### config.mk
export PLATFORM = asap7
export DESIGN_NAME = instr_mem_loadable
export DESIGN_NICKNAME = d
export VERILOG_FILES = /design/src/rtl/instr_mem_loadable.sv
export SDC_FILE = /design/constraint.sdc
export NUM_CORES = 1
export LEC_CHECK = 0
export BUFFER_PORTS_ARGS = -buffer_cell BUFx2_ASAP7_75t_R
export CAP_MARGIN = 15
export CELL_PAD_IN_SITES_DETAIL_PLACEMENT = 1
export CELL_PAD_IN_SITES_GLOBAL_PLACEMENT = 2
export CORE_MARGIN = 2.5
export CORE_UTILIZATION = 38
export CORNER = BC
export DETAILED_ROUTE_END_ITERATION = 12
export PLACE_DENSITY_LB_ADDON = 0.1
export SYNTH_ARGS = -nofsm -noshare
export SYNTH_HDL_FRONTEND = slang
export SYNTH_SLANG_ARGS = --single-unit
### constraint.sdc
# times in ps, capacitances in fF
create_clock -name clock -period 250 [get_ports clock]
set_clock_uncertainty 15 [all_clocks]
set_input_delay 50 -clock clock [delete_from_list [all_inputs] [get_ports clock]]
set_output_delay 50 -clock clock [all_outputs]
set_load 2 [all_outputs]
### src/rtl/instr_mem_loadable.sv
// instr_mem_loadable: run-time loadable instruction memory.
// A program is streamed in over a valid/ready load port (EMPTY -> LOADING -> READY).
// The fetch stage then reads it with a request/ready handshake and a 1-cycle latency.
// Fetches at or beyond the loaded word count return NOP_INSTR and raise fetch_fault.

module instr_mem_loadable #(
  parameter int                DATA_W    = 32,
  parameter int                ADDR_W    = 32,
  parameter int                DEPTH     = 32,
  parameter logic [DATA_W-1:0] NOP_INSTR = 32'h48000000,
  parameter int                CNT_W     = $clog2(DEPTH + 1)
) (
  input  logic              clock,
  input  logic              reset,
  input  logic              fetch_req,
  input  logic [ADDR_W-1:0] fetch_addr,
  output logic              fetch_ready,
  output logic              instr_valid,
  output logic [DATA_W-1:0] instruction,
  output logic              fetch_fault,
  input  logic              load_start,
  input  logic              load_valid,
  input  logic [DATA_W-1:0] load_data,
  input  logic              load_last,
  output logic              load_ready,
  output logic              loaded,
  output logic [CNT_W-1:0]  load_count
);

  localparam int IDX_W = (DEPTH > 1) ? $clog2(DEPTH) : 1;

  typedef enum logic [1:0] {
    EMPTY,
    LOADING,
    READY
  } state_t;

  state_t              state_q, state_d;
  logic [CNT_W-1:0]    ptr_q, ptr_d;
  logic [CNT_W-1:0]    count_q, count_d;
  logic                loaded_q, loaded_d;
  logic                instr_valid_q, instr_valid_d;
  logic                fetch_fault_q, fetch_fault_d;
  logic [DATA_W-1:0]   instruction_q, instruction_d;

  logic [DATA_W-1:0]   mem [DEPTH];

  logic                load_fire;
  logic                fetch_fire;
  logic                fetch_in_range;
  logic                last_word;
  logic [ADDR_W-1:0]   count_ext;
  logic [IDX_W-1:0]    wr_idx;
  logic [IDX_W-1:0]    rd_idx;

  // load_start always wins: it blocks both the load port and the fetch port for that cycle
  assign load_ready  = (state_q == LOADING) && !load_start;
  assign fetch_ready = (state_q == READY) && !load_start;

  assign load_fire  = load_valid && load_ready;
  assign fetch_fire = fetch_req && fetch_ready;

  // full-width range check so high PC bits can never alias into the array
  assign count_ext      = ADDR_W'(count_q);
  assign fetch_in_range = fetch_addr < count_ext;

  // the DEPTH-th word closes the program even without load_last, so the pointer never overflows
  assign last_word = load_last || (ptr_q == CNT_W'(DEPTH - 1));

  assign wr_idx = ptr_q[IDX_W-1:0];
  assign rd_idx = fetch_addr[IDX_W-1:0];

  assign instr_valid = instr_valid_q;
  assign instruction = instruction_q;
  assign fetch_fault = fetch_fault_q;
  assign loaded      = loaded_q;
  assign load_count  = count_q;

  // next-state logic for the load FSM and the registered fetch response
  always_comb begin
    state_d       = state_q;
    ptr_d         = ptr_q;
    count_d       = count_q;
    loaded_d      = loaded_q;
    instr_valid_d = 1'b0;
    fetch_fault_d = 1'b0;
    instruction_d = instruction_q;

    if (load_start) begin
      state_d  = LOADING;
      ptr_d    = '0;
      count_d  = '0;
      loaded_d = 1'b0;
    end else if (load_fire) begin
      ptr_d   = ptr_q + CNT_W'(1);
      count_d = ptr_q + CNT_W'(1);
      if (last_word) begin
        state_d  = READY;
        loaded_d = 1'b1;
      end
    end

    if (fetch_fire) begin
      instr_valid_d = 1'b1;
      if (fetch_in_range) begin
        instruction_d = mem[rd_idx];
        fetch_fault_d = 1'b0;
      end else begin
        instruction_d = NOP_INSTR;
        fetch_fault_d = 1'b1;
      end
    end
  end

  // FSM and output registers; reset discards any partial program immediately
  always_ff @(posedge clock or posedge reset) begin
    if (reset) begin
      state_q       <= EMPTY;
      ptr_q         <= '0;
      count_q       <= '0;
      loaded_q      <= 1'b0;
      instr_valid_q <= 1'b0;
      fetch_fault_q <= 1'b0;
      instruction_q <= NOP_INSTR;
    end else begin
      state_q       <= state_d;
      ptr_q         <= ptr_d;
      count_q       <= count_d;
      loaded_q      <= loaded_d;
      instr_valid_q <= instr_valid_d;
      fetch_fault_q <= fetch_fault_d;
      instruction_q <= instruction_d;
    end
  end

  // program storage is never cleared; only words handshaken in LOADING are written
  always_ff @(posedge clock) begin
    if (load_fire) begin
      mem[wr_idx] <= load_data;
    end
  end

endmodule

After elaboration in Yosys (flattened, before gate mapping)
Memories as Yosys holds them, arrays and structs flattened.
Index checks and enable logic that the tools add are counted.
Operators by class
  reductions and logical operators: 9
  eq/ne operators: 3
  $lt $le $gt $ge: 1
  $add $sub $neg: 1
  muxes and demuxes: 14
Operators by type and width (number)
  $lt 32x6->1: 1
  $mux 32: 1
  $mux 6: 2
  $mux 1: 8
  $add 6x1->6 const B: 1
  $eq 6x5->1 const B: 1
  $mux 2: 3
  $logic_and 1x1->1: 4
  $reduce_bool 2->1: 2
  $eq 2x1->1 const B: 1
  $eq 2x2->1 const B: 1
  $reduce_and 2->1: 1
  $logic_not 1->1: 1
  $logic_or 1x1->1: 1
Storage, ports and cells
  logic and storage cells: 35
  bits in registers: 43
  RAM bits: 1024
  output and inout port bits: 43
  memories: 1
Memory list
  mem: words 32, width 32, read ports 1, clocked after Yosys merged registers in 0, write ports 1, line 46  | logic [DATA_W-1:0] mem [DEPTH];

Logic depth before layout (Yosys ltp)
Gate-level depths: netlist of run 1.
  depth in word-level cells: 5
  gate-level depth with buffers: 9
  gate-level depth less buffers: 6

Worst setup path before layout of run 1
No wires, ideal clock.
  path type: input-to-reg
  start point: input load_start
  end point: register count_q[5] (netlist: load_count[5])
  setup time: 14.6 ps
  path slack: -1.7 ps
  required time: 220.4 ps
  data arrival time: 222.0 ps
  cell stages on the path: 8
  buffers on the path: 2
  path through: BUFx6f OR2x2 OR5x1 NOR2x2 AND3x1 BUFx6f XNOR2x1 AND2x2
On the way
  longest elaborated chain between the ends: 4
  elaborated cells between the ends (all ways): 5
  classes of those cells: mux (1); reduce/logical (4)
RTL lines
  start: declaration: line 21  | input logic load_start,
  $logic_not 1->1: line 57  | assign load_ready = (state_q == LOADING) && !load_start;
  $logic_and 1x1->1: line 57
  $logic_and 1x1->1: line 60  | assign load_fire = load_valid && load_ready;
  $reduce_bool 2->1 (no source line)
  end signal: assignment: line 128  | count_q <= count_d;
  end: declaration: line 40  | logic [CNT_W-1:0] count_q, count_d;
Several ways; a longest one is shown, not always the timed one.
A chain may end at the register's enable or synchronous reset.

Worst setup path in the final report of run 1
  start point: register state_q[0]
  end point: memory mem[14][2]
On the way
  longest elaborated chain between the ends: 5
RTL lines
  start: declaration: line 38  | state_t state_q, state_d;
  start signal: assignment: line 126  | state_q <= state_d;
  $eq 2x1->1: line 57
  $logic_and 1x1->1: line 57
  $logic_and 1x1->1: line 60
  $mux 1: line 138  | if (load_fire) begin
  $mux 1 (implied by the code): line 139  | mem[wr_idx] <= load_data;
  end: declaration: line 46
No other way between the ends.

==> out/qor.txt, run 1 <==
Unrepaired setup endpoints after global routing -> true
Unique masters post-synth -> 39
Clock tree root buffer cell -> BUFx16f
Classification of the worst setup path -> flip-flop to flip-flop
Routed Antenna Nets -> 0
DIE WIDTH -> 48.2 µm
Yosys reg bits -> 1066
Hold Slack -> 8.05 ps
Routability cong. -> 0.573
Setup TNS -> -4830 ps
Post-DP HPWL -> 14.3 mm
Placed Instances -> 6116
Post-route clock period utilization -> 109%
Critical path startpoint category -> flip-flop
Slew margin rel. -> 56.7%
Worst Tran Pin Value -> 139 ps
Hold WC Path Type -> input pin to flip-flop
Filler cells -> 11200
PortBufs -> 112
Initial DRC Count -> 1263
Post-synthesis cell count -> 5608
CP Capture Type -> flip-flop
Clock Tree Buf Depth -> 3
Core area -> 1850 µm²
FP Rows -> 159
Total CTS buffers -> 58
Final Net Count -> 6066
Share of cells above drive strength 1 -> 31.4%
Asr flop ratio synth -> 3.94%
Area grow syn2layout -> 19.0%
Gr ovfl total -> 0
Vias post-DR -> 52100
Cell Chain, Critical Path -> NOR2x1 -> BUFx3 -> AND3x4 -> AND3x4 -> BUFx6f -> AND3x4 -> BUFx12f -> BUFx12f -> NOR2x2 -> AO21x1
Die area -> 2330 µm²
Vias in the first global route -> 44300
Die height -> 48.2 µm
First-pass GRT wire length -> 29.5 mm
TritonRoute pass-1 iters -> 5
Ys flop type -> DFFHQNx1
Final number of setup-violating endpoints -> 671
Family with the most delay on the worst path -> simple AND/OR/NAND/NOR gates
Post-synthesis sequential area ratio -> 44.3%
Clk Latency, worst-skew pair -> 81 ps
Outcome -> finished with violations
Leakage -> 618 nW
CP dominant cell by count -> AND3x4
Ports -> 113
Finished Layout Cells -> 6439
Final Critical Period -> 272 ps
Via-per-instance ratio -> 8.09
Largest stage delay on the critical path -> 49 ps
Routed wire per std cell -> 3.40 µm
Yosys Warn Count -> 1
Failing checks -> setup timing
Buffer and inverter count on the worst path -> 4
Fin. max-slew vios -> 0
Number of max-cap violations -> 0
H-tree levels -> 2
Cell Area, Synth -> 711 µm²
Largest net degree at the start of global routing -> 52
Pwr Total -> 0.0150 W
Worst VDD drop -> 0.0137 V
Slowest CP cell -> DFFASRHQNx1
TritonCTS clock tree -> built
M3 WL post-DR -> 10.2 mm
PD cells -> 17700 nW/µm²
Ant. Diodes -> 0
Clock Sinks -> 1066
M2 wire length -> 9.93 mm
Syn_area_per_cell -> 0.127 µm²
Post-Route WL -> 21.9 mm
Worst-path clk slew -> 14 ps
Worst Setup Slack, final -> -21.7 ps
Max frequency -> 3680 MHz
Residual DRC count -> 0
Initial cell density of the core -> 38.3%
Crit Path Max Fanout -> 8
Final hold violation count -> 0
Worst Path Required -> 306 ps
CP Data Arrival Time -> 327 ps
M4 WL -> 1.59 mm
Tot GR Track Use -> 10.5%
sequential cells by signal, summed over array words and instances, names as in the netlist:
signal       cells
mem           1024
instruction     32
load_count       6
state_q          2
fetch_fault      1
instr_valid      1
cell families after synthesis:
kind of cell	synth area share, %
fa+ha+maj	0.0185
compound gates	25.4
xor+xnor	0.115
simple gates	20.9
other cells	0.00616
flops	44.3
buf+inv	9.24
layout make-up:
type	instances	area, µm²	share of cell area (%)
sequential	1066	315	37.2
tie	42	1.84	0.217
multi-input combinational	3527	350	41.4
timing repair buffer	821	113	13.4
inverter	480	21.3	2.52
clock inverter	8	0.583	0.0690
clock buffer	97	32.5	3.84
tap	398	11.6	1.37
repair_timing:
| action | 4_1_cts | 5_1_grt |
|---|---|---|
| setup buffers | 45 | 61 |
| setup endpoints to repair | 332 | 796 |
| cloned | 22 | 39 |
| pin swaps | 40 | 30 |
| hold buffers | 61 | 0 |
| endpoints found under the hold margin | 508 | 0 |
| resized for setup | 306 | 484 |
through the flow:
step	worst slack (ps)	cell area, µm²	utilization (%)
6_report	-21.7	846	45.6
5_1_grt	-28.7	846	45.6
4_1_cts	-20.2	807	43.5
3_5_place_dp	-42.6	746	40.2
3_3_place_gp	-42.5	746	40.2
2_1_floorplan	1.49	712	-
final timing paths:
check                             endpoint           from  slack (ps)  depth (start not counted)
hold reg to reg                 mem[3][21]     mem[3][21]          21                          1
max in group asynchronous  instruction[17]          reset         149                          6
hold / removal                 mem[26][17]  load_data[17]           8                          2
setup / recovery                mem[14][2]     state_q[0]         -22                         10
setup reg to reg                mem[14][2]     state_q[0]         -22                         10
min in group asynchronous  instruction[27]          reset          18                          5
cells in the mapped netlist (4+ instances only):
cell type    number  area share (%)
BUFx12f           9            0.33
OA33x2           62             1.3
AND3x1           20            0.25
INVx1           479             2.9
OR4x1             8            0.11
OR5x1             4           0.066
NAND2x1         434             5.3
AO22x1           20            0.37
BUFx3           117             1.4
AO32x1           30            0.49
DFFASRHQNx1      42             2.2
AND4x1            6           0.086
AO21x1         1189              15
OA21x2            8            0.11
BUFx2           375             3.8
BUFx4f            4           0.066
OAI21x1          55            0.90
AND2x2           59            0.73
BUFx6f           29            0.60
OR2x2            56            0.69
NOR2x1         1032              13
OR3x1            68            0.84
OA211x2         455             7.5
DFFHQNx1       1024              42
metal layers:
metal  track usage (%)  part of all wire [%]  vias to the layer above
M1                   -                     -                    19300
M2                27.5                    45                    30600
M3                20.4                    46                     2108
M4                1.78                   7.3                      159
M5                1.15                   1.1                        0
M6                   0                     0                        0
M7                   0                     0                        -
cell usage in the layout, fill, tap and decap left out, drive strengths merged, types with 3 or more instances in the layout:
master	n
AND4	7
NAND2	434
INV	488
TIEHI	42
DFFASRHQN	42
OA21	8
NOR2	1033
DFFHQN	1024
AND3	23
AO22	20
AO21	1189
AND2	59
XNOR2	3
OR3	68
OR4	8
OR5	4
AO221	3
OA33	62
AO32	30
BUF	918
OAI21	55
OR2	56
OA211	455
AOI22	3
power breakdown:
part / total [W] / switching, W / internal [W]
logic: 0.00169 / 0.000789 / 0.000901
clock network: 0.00627 / 0.00241 / 0.00386
registers: 0.00703 / 0.000254 / 0.00678
Power figures use the tool's default switching activity.
==> run 2: changes to the inputs <==
HOLD_SLACK_MARGIN = 12.0   (was unset)
==> run 2 against run 1 <==
The run still ends with setup timing unresolved. Register-to-register slack about the same. Core utilization is 0.16 points lower. Sequential cell count is the same. Count of clock-buffer cells in the layout is the same. Design area shrank 0.34%. Largest cell class unchanged. Largest power group unchanged.
==> out/qor.txt, run 2 (synthesis gave the netlist of run 1 again) <==
Final Critical Period -> 272 ps (about the same)
Ant. Diodes -> 0 (unchanged)
Leading cell types in the layout, fill and taps excluded -> AO21x1 (1189), DFFHQNx1 (1024), NOR2x1 (802) (was AO21x1 (1189), DFFHQNx1 (1024), NOR2x1 (746))
PD cells -> 17800 nW/µm² (was 17700 nW/µm²)
Worst VDD drop -> 0.0137 V (about the same)
Core area -> 1850 µm² (unchanged)
Most common cell after layout, fill and taps aside -> AO21x1 (unchanged)
Launch point of the worst path -> state_q[0] (unchanged)
Reg with most FFs -> mem (unchanged)
Share of cells above drive strength 1 -> 31.3% (was 31.4%)
Worst r2r src -> state_q[0] (unchanged)
Leakage -> 608 nW (was 618 nW)
Gr ovfl total -> 0 (unchanged)
Ports -> 113 (unchanged)
Outcome -> finished with violations (unchanged)
Net Switching -> 0.00347 W (was 0.00345 W)
Final number of setup-violating endpoints -> 634 (was 671)
Classification of the worst setup path -> flip-flop to flip-flop (unchanged)
Slew margin rel. -> 54.3% (was 56.7%)
Final hold violation count -> 0 (unchanged)
Worst-path clk slew -> 14 ps (about the same)
Unrepaired setup endpoints after global routing -> true (unchanged)
Hold path start -> load_data[17] (unchanged)
Crit Path Max Fanout -> 8 (unchanged)
Fin. max-slew vios -> 0 (unchanged)
H-tree levels -> 2 (unchanged)
Placed Instances -> 6116 (unchanged)
Worst Path Required -> 308 ps (was 306 ps)
Clock tree root buffer cell -> BUFx16f (unchanged)
Worst Setup Slack, final -> -22.1 ps (was -21.7 ps)
Sequential cell area -> 315 µm² (unchanged)
Post-DP HPWL -> 14.3 mm (unchanged)
CP Data Arrival Time -> 330 ps (was 327 ps)
Clock Sinks -> 1066 (unchanged)
Switch share -> 23.1% (was 23.0%)
DIE WIDTH -> 48.2 µm (unchanged)
Vias post-DR -> 52400 (was 52100)
Clock Tree Buf Depth -> 3 (unchanged)
Failing checks -> setup timing (unchanged)
Worst Tran Pin Value -> 146 ps (was 139 ps)
Routed Antenna Nets -> 0 (unchanged)
Number of max-cap violations -> 0 (unchanged)
P_int -> 0.0116 W (was 0.0115 W)
Critical path startpoint category -> flip-flop (unchanged)
Residual DRC count -> 0 (unchanged)
Die height -> 48.2 µm (unchanged)
TritonCTS clock tree -> built (unchanged)
Setup TNS -> -4348 ps (was -4830 ps)
Initial cell density of the core -> 38.3% (unchanged)
Via-per-instance ratio -> 8.06 (was 8.09)
TritonRoute pass-1 iters -> 5 (unchanged)
FP Rows -> 159 (unchanged)
Finished Layout Cells -> 6506 (was 6439)
Initial DRC Count -> 1230 (was 1263)
Multi-input gate area in the final layout -> 347 µm² (was 350 µm²)
Combinational fraction of design power -> 11.4% (was 11.3%)
Flop pwr share -> 46.8% (was 46.9%)
Post-Place Worst Slack -> -42.6 ps (unchanged)
PortBufs -> 112 (unchanged)
Total CTS buffers -> 58 (unchanged)
Largest net degree at the start of global routing -> 52 (unchanged)
Max frequency -> 3670 MHz (was 3680 MHz)
Share of power burned in the clock network -> 41.8% (about the same)
Hold WC Path Type -> input pin to flip-flop (unchanged)
Routed wire per std cell -> 3.40 µm (about the same)
Post-Route WL -> 22.1 mm (was 21.9 mm)
Max reg flops -> 1024 (unchanged)
Routability cong. -> 0.573 (unchanged)
Area grow syn2layout -> 18.6% (was 19.0%)
Filler cells -> 11300 (was 11200)
Die area -> 2330 µm² (unchanged)
Tot GR Track Use -> 10.6% (was 10.5%)
First-pass GRT wire length -> 30.0 mm (was 29.5 mm)
Hold Slack -> 21.2 ps (was 8.05 ps)
CP Capture Type -> flip-flop (unchanged)
Clk Latency, worst-skew pair -> 82 ps (was 81 ps)
Post-route clock period utilization -> 109% (about the same)
Final core occ -> 45.4% (was 45.6%)
Final Net Count -> 6133 (was 6066)
Vias in the first global route -> 44700 (was 44300)
[run 2: cell count changes in the layout (fill, tap and decap cells not counted)]
cell | before | now
BUFx2 | 173 | 257
BUFx3 | 236 | 240
BUFx4 | 9 | 7
NOR2x2 | 287 | 231
BUFx6f | 214 | 223
BUFx4f | 37 | 36
BUFx12f | 169 | 142
NOR2x1 | 746 | 802
[run 2: worst max-delay path, stage by stage, from the launching register on]
cell,delay (ps)
DFFASRHQNx1,49
NOR2x1,17
BUFx3,16
AND4x2,28
AND2x4,17
AND4x2,31
BUFx12f,16
BUFx12f,25
NOR2x2,8
AO21x1,16
[run 2: what timing repair did]
| action | 4_1_cts | 5_1_grt |
|---|---|---|
| gates resized for setup | 306 | 370 |
| pin swaps | 40 | 31 |
| endpoints found under the setup margin | 332 | 805 |
| gates cloned | 22 | 31 |
| setup buffers | 45 | 53 |
| hold buffers | 144 | 0 |
| hold endpoints to repair | 1069 | 0 |
[run 2: power by group through the flow]
stage	clock, W	sequential, W	combinational (W)
finish	0.00627	0.00703	0.00172
global route	0.00651	0.00703	0.00179
CTS	0.00633	0.00702	0.00167
detailed placement	0	0.00721	0.00155
global placement	0	0.00721	0.00154
floorplan	0	0.00719	0.00128
[run 2: worst paths after layout]
check | to | slack (ps) | cells after the start
setup / recovery | mem[1][16] | -22 | 9
hold / removal | mem[26][17] | 21 | 3
setup reg to reg | mem[1][16] | -22 | 9
hold reg to reg | mem[3][21] | 21 | 1
max in group asynchronous | instruction[30] | 130 | 7
min in group asynchronous | instruction[0] | 42 | 7
[run 2: area by class of cell]
type                            count  share of cell area [%]
Multi-Input combinational cell   3527                    41.2
Sequential cell                  1066                    37.3
Timing Repair Buffer              888                    13.5
Clock buffer                       97                    3.85
Inverter                          480                    2.53
Tap cell                          398                    1.38
Tie cell                           42                   0.218
Clock inverter                      8                  0.0692
[run 2: layer usage]
| metal | vias up | GRT usage, % | routed length, µm |
|---|---|---|---|
| M1 | 19400 | - | - |
| M2 | 30700 | 27.9 | 10000 |
| M3 | 2175 | 20.7 | 10200 |
| M4 | 169 | 1.86 | 1640 |
| M5 | 0 | 1.20 | 272 |
| M6 | 0 | 0 | 0 |
| M7 | - | 0 | 0 |
[run 2: metrics by stage]
stage | power, W | instance area (µm²)
after floorplan | 0.00847 | 712
after global placement | 0.00876 | 746
after detailed placement | 0.00876 | 746
after CTS | 0.0150 | 813
after global routing | 0.0153 | 843
final | 0.0150 | 843
